`src/rtl/shift_seq_ctrl.sv`:
```
// shift_seq_ctrl: multicycle sequencer driving the ShiftN selector and RegDesloc commands for one shift op.
module shift_seq_ctrl #(
  parameter int SETTLE = 0,
  parameter int CTRL_W = 3
) (
  input  logic              i_clk,
  input  logic              i_rst_n,
  input  logic              i_req_valid,
  input  logic [2:0]        i_req_op,
  input  logic              i_flush,
  output logic              o_req_ready,
  output logic [1:0]        o_shift_sel,
  output logic [CTRL_W-1:0] o_shift_ctrl,
  output logic              o_reg_wr,
  output logic              o_done,
  output logic              o_illegal
);
  typedef enum logic [2:0] {IDLE, LOAD, WAIT, SHIFT, DONE} state_t;
  localparam logic [1:0] SET_N = (SETTLE > 3) ? 2'd3 : 2'(SETTLE);
  state_t            r_state;
  logic [1:0]        r_sel;
  logic [CTRL_W-1:0] r_ctrl;
  logic [CTRL_W-1:0] r_cmd;
  logic [1:0]        r_cnt;
  logic              r_done;
  logic              r_ill;
  logic [1:0]        w_sel;
  logic [CTRL_W-1:0] w_cmd;
  always_comb begin
    w_sel = (i_req_op == 3'd5) ? 2'b00 : (i_req_op == 3'd3 || i_req_op == 3'd4) ? 2'b11 : 2'b10;
    w_cmd = (i_req_op == 3'd1) ? CTRL_W'(3) : (i_req_op == 3'd2 || i_req_op == 3'd4) ? CTRL_W'(4) : CTRL_W'(2);
  end
  always_ff @(posedge i_clk or negedge i_rst_n) begin
    if (!i_rst_n) begin
      r_state <= IDLE;
      r_sel   <= 2'b00;
      r_ctrl  <= '0;
      r_cmd   <= '0;
      r_cnt   <= 2'd0;
      r_done  <= 1'b0;
      r_ill   <= 1'b0;
    end else begin
      r_ill  <= 1'b0;
      r_done <= 1'b0;
      if (r_state != IDLE && i_flush) begin
        r_state <= IDLE;
        r_sel   <= 2'b00;
        r_ctrl  <= '0;
      end else begin
        case (r_state)
          IDLE:
            if (i_req_valid) begin
              if (&i_req_op[2:1]) r_ill <= 1'b1;
              else begin
                r_state <= LOAD;
                r_sel   <= w_sel;
                r_cmd   <= w_cmd;
                r_ctrl  <= CTRL_W'(1);
              end
            end
          LOAD:
            if (SET_N == 2'd0) begin
              r_state <= SHIFT;
              r_ctrl  <= r_cmd;
            end else begin
              r_state <= WAIT;
              r_ctrl  <= '0;
              r_cnt   <= SET_N - 2'd1;
            end
          WAIT:
            if (r_cnt == 2'd0) begin
              r_state <= SHIFT;
              r_ctrl  <= r_cmd;
            end else r_cnt <= r_cnt - 2'd1;
          SHIFT: begin
            r_state <= DONE;
            r_ctrl  <= '0;
            r_done  <= 1'b1;
          end
          DONE: begin
            r_state <= IDLE;
            r_sel   <= 2'b00;
          end
          default: r_state <= IDLE;
        endcase
      end
    end
  end
  // a flush landing in DONE cancels the write in that same cycle
  assign o_req_ready  = (r_state == IDLE);
  assign o_shift_sel  = r_sel;
  assign o_shift_ctrl = r_ctrl;
  assign o_done       = r_done & ~i_flush;
  assign o_reg_wr     = r_done & ~i_flush;
  assign o_illegal    = r_ill;
endmodule

```
`config.mk`:
```
export PLATFORM = ihp-sg13g2
export DESIGN_NAME = shift_seq_ctrl
export DESIGN_NICKNAME = d
export VERILOG_FILES = /design/src/rtl/shift_seq_ctrl.sv
export SDC_FILE = /design/constraint.sdc
export NUM_CORES = 1
export LEC_CHECK = 0
export BUFFER_PORTS_ARGS = -buffer_cell sg13g2_buf_4
export CORE_MARGIN = 20
export CORE_UTILIZATION = 30
export DETAILED_ROUTE_END_ITERATION = 12
export PLACE_DENSITY = 0.62
export SYNTH_ARGS = -nofsm -noshare
export SYNTH_HDL_FRONTEND = slang
export SYNTH_SLANG_ARGS = --single-unit
export TNS_END_PERCENT = 100
```
`constraint.sdc`:
```
create_clock -name i_clk -period 1 [get_ports i_clk]
set_clock_uncertainty 0.2 [all_clocks]
set_input_delay 0.2 -clock i_clk [delete_from_list [all_inputs] [get_ports i_clk]]
set_output_delay 0.2 -clock i_clk [all_outputs]
set_load 0.05 [all_outputs]
```
==> metrics.txt <==
outcome=finished, violations left; violated checks=setup timing; max-fanout violation count=0; 1st-pass router iterations=4; number of warnings reported in the yosys synthesis log=1; remaining antenna violation count after routing=0; final RePlAce weighted congestion=0.510; number of levels in the clock H-tree=2; signed area change from the synthesized netlist to the final layout=54.1%; Post-Synthesis Mean Instance Area=18.3 um2; slew at the pin with the worst max-slew slack=180 ps; net count after synthesis=78; Clock Tree Buf Depth=2; Avg Vias per Cell=5.06; crit share post-route=1.18; first-iteration detailed-routing DRC count=52; post-detailed-routing wire length=2.49 mm; number of placed I/O pins=16; share of the synthesized area in the top cell type=0.566; clock-pin slew on the worst setup and hold paths=50 ps; Cell Area, Synth=0.00130 mm2; max-slew violation count=0; count of clock tree sinks=15; Critical Path Source Type=flop; required arrival time at the worst endpoint=870 ps; root buf cell=sg13g2_buf_2; endpoints failing setup=15; worst-skew pair later-pin latency=190 ps; net count of the finished layout=134; sequential fraction of the synthesis area=0.566; instance count of the mapped netlist=71; normalized max-slew margin=0.928; Die X=106 um; number of unique standard cell types used by synthesis=23; total inserted antenna cells=0; Row Count=16; largest cells by area after synthesis=sg13g2_dfrbpq_1 (57%), sg13g2_o21ai_1 (4.9%), sg13g2_mux2_1 (4.2%), sg13g2_inv_1 (2.9%), sg13g2_a21o_1 (2.9%); Core ar.=0.00395 mm2; number of register bits inferred by synthesis=15; Arrival @ worst endpoint=1050 ps; post-layout power=2.64 mW; number of tap cells added at floorplan=0; height of the chip=106 um; TritonCTS clock tree=done; Leakage=133 nW; total clock buffers created by CTS=5; via count of the first global-routing pass=669; count of input and output buffers=15; vias after detailed routing=642; total negative slack for setup checks=-1350 ps; Reg2Reg Depth=6; Starting Density=0.329; RR Startpoint=r_state[2]$_DFFE_PN0P_; average wire per cell in the routed design=19.6 um; # placed instances=112; floorplan die area=0.0112 mm2; Max FO, Critical Path=3; Max-cap violations=0; HPWL after DPL=1.90 mm; layout cell share with drive strength beyond 1=0.362; Reg2Reg Capture Point=o_shift_ctrl[2]$_DFFE_PN0P_; setup slack of the most critical reg-to-reg path=-180 ps; maximum vdd ir drop=0.0108 V; Fmax=0.847 GHz; type of the worst min-delay path=input pin to asynchronous set/reset pin; first-pass GRT wire length=3.95 mm; final standard cell count with taps included and fillers excluded=127; Filler cells=242; post-route worst setup slack=-181 ps; number of hold violations in the final report=0; Min Clock Period, post-route=1180 ps; pin count of the biggest net entering global routing=9; largest area contributor in the netlist=sg13g2_dfrbpq_1; total routing resource utilization after global routing=0.0342; number of antenna violations at the first check in global routing=0; DR DRC count=0; setup repair after global routing missed its margin=true; hold-fix buffer count after cts=0; Worst Setup End Kind=flop; CP Class=flop to flop; areal power density over the cells=1320 mW/mm2; leftover overflow at the end of global routing=0
worst max-delay path: stages (launching register included):
cell             delay [ps]
sg13g2_dfrbpq_2         190
sg13g2_buf_1             90
sg13g2_buf_2             90
sg13g2_nor4_2           140
sg13g2_a221oi_1         110
sg13g2_buf_2            110
sg13g2_mux2_1           130
placed cells by master, fill, tap and decap left out, types with 3 or more instances in the layout:
cell,instances
sg13g2_a21o_1,3
sg13g2_buf_1,24
sg13g2_buf_2,12
sg13g2_buf_4,13
sg13g2_buf_8,6
sg13g2_dfrbpq_1,12
sg13g2_dfrbpq_2,3
sg13g2_inv_1,6
sg13g2_mux2_1,3
sg13g2_nand2_1,4
sg13g2_nand2b_1,4
sg13g2_nor2_1,3
sg13g2_nor4_2,3
sg13g2_o21ai_1,7
sequential cells by signal, indices dropped and copies added, names as in the netlist:
name / count
o_shift_ctrl: 3
r_cmd: 3
r_state: 3
o_shift_sel: 2
r_cnt: 2
o_illegal: 1
r_done: 1
report_power, final:
group | switching (mW) | internal [mW] | total [mW]
sequential | 0.0631 | 1.09 | 1.15
clock | 0.140 | 0.113 | 0.253
combinational | 0.576 | 0.659 | 1.24
total | 0.780 | 1.86 | 2.64
metal layers:
| layer | part of all wire | global-route usage | vias up | routed length [um] |
|---|---|---|---|---|
| Metal1 | - | - | 372 | - |
| Metal2 | 0.59 | 0.0927 | 259 | 1470 |
| Metal3 | 0.40 | 0.0499 | 11 | 996 |
| Metal4 | 0.0072 | 0 | 0 | 18 |
| Metal5 | 0 | 0 | - | 0 |
cell usage after synthesis (all sizes together):
cell / n
nand3: 2
nand2b: 4
a21oi: 3
nor2: 4
xor2: 1
or3: 1
nor2b: 3
buf: 1
or2: 1
a221oi: 2
mux2: 3
nor4: 4
nand2: 5
inv: 7
xnor2: 1
o21ai: 7
a21o: 3
dfrbpq: 15
nor3: 1
a22oi: 1
and2: 2
layout make-up:
class                           count  area, um2  share of cell area
Sequential cell                    15        740               0.370
Timing Repair Buffer               50        606               0.303
Multi-Input combinational cell     48        550               0.275
Clock buffer                        6       52.6              0.0263
Inverter                            7       45.4              0.0227
Clock inverter                      1       5.44             0.00272
per-stage QoR:
stage                      util  worst slack, ps  cell area, um2  hold WS [ps]
final                     0.506             -181            2000          28.6
after global routing      0.506             -243            2000          25.5
after CTS                 0.497             -179            1960          26.1
after detailed placement  0.438             -106            1730          84.7
after global placement    0.438            -99.5            1730          79.6
after floorplan               -             -100            1320          56.3
timing repair:
| item | in CTS | in global routing |
|---|---|---|
| setup buffers | 6 | 3 |
| resized for setup | 19 | 3 |
| endpoints found under the hold margin | 0 | 0 |
| pin swaps | 5 | 2 |
| setup endpoints to repair | 12 | 15 |
logic make-up (layout without fill, tap and decap cells):
group | Yosys count | count (layout) | share of synthesized area
XOR/XNOR | 2 | 2 | 0.0224
AO/OA/AOI/OAI | 16 | 16 | 0.134
flip-flops | 15 | 15 | 0.566
multiplexers | 3 | 3 | 0.0420
buffers and inverters | 8 | 64 | 0.0350
AND/OR/NAND/NOR | 27 | 27 | 0.200
worst max-delay path by stage:
stage               cells after the start  slack, ps                    from                     endpoint
finish                                  6       -180  r_state[2]$_DFFE_PN0P_  o_shift_ctrl[2]$_DFFE_PN0P_
global route                            6       -240  r_state[2]$_DFFE_PN0P_  o_shift_ctrl[2]$_DFFE_PN0P_
CTS                                     6       -180  r_state[2]$_DFFE_PN0P_  o_shift_ctrl[2]$_DFFE_PN0P_
detailed placement                      5       -110  r_state[2]$_DFFE_PN0P_  o_shift_ctrl[1]$_DFFE_PN0P_
global placement                        5       -100  r_state[2]$_DFFE_PN0P_  o_shift_ctrl[2]$_DFFE_PN0P_
floorplan                               4       -100  r_state[2]$_DFFE_PN0P_  o_shift_ctrl[0]$_DFFE_PN0P_
Power figures use the tool's default switching activity.
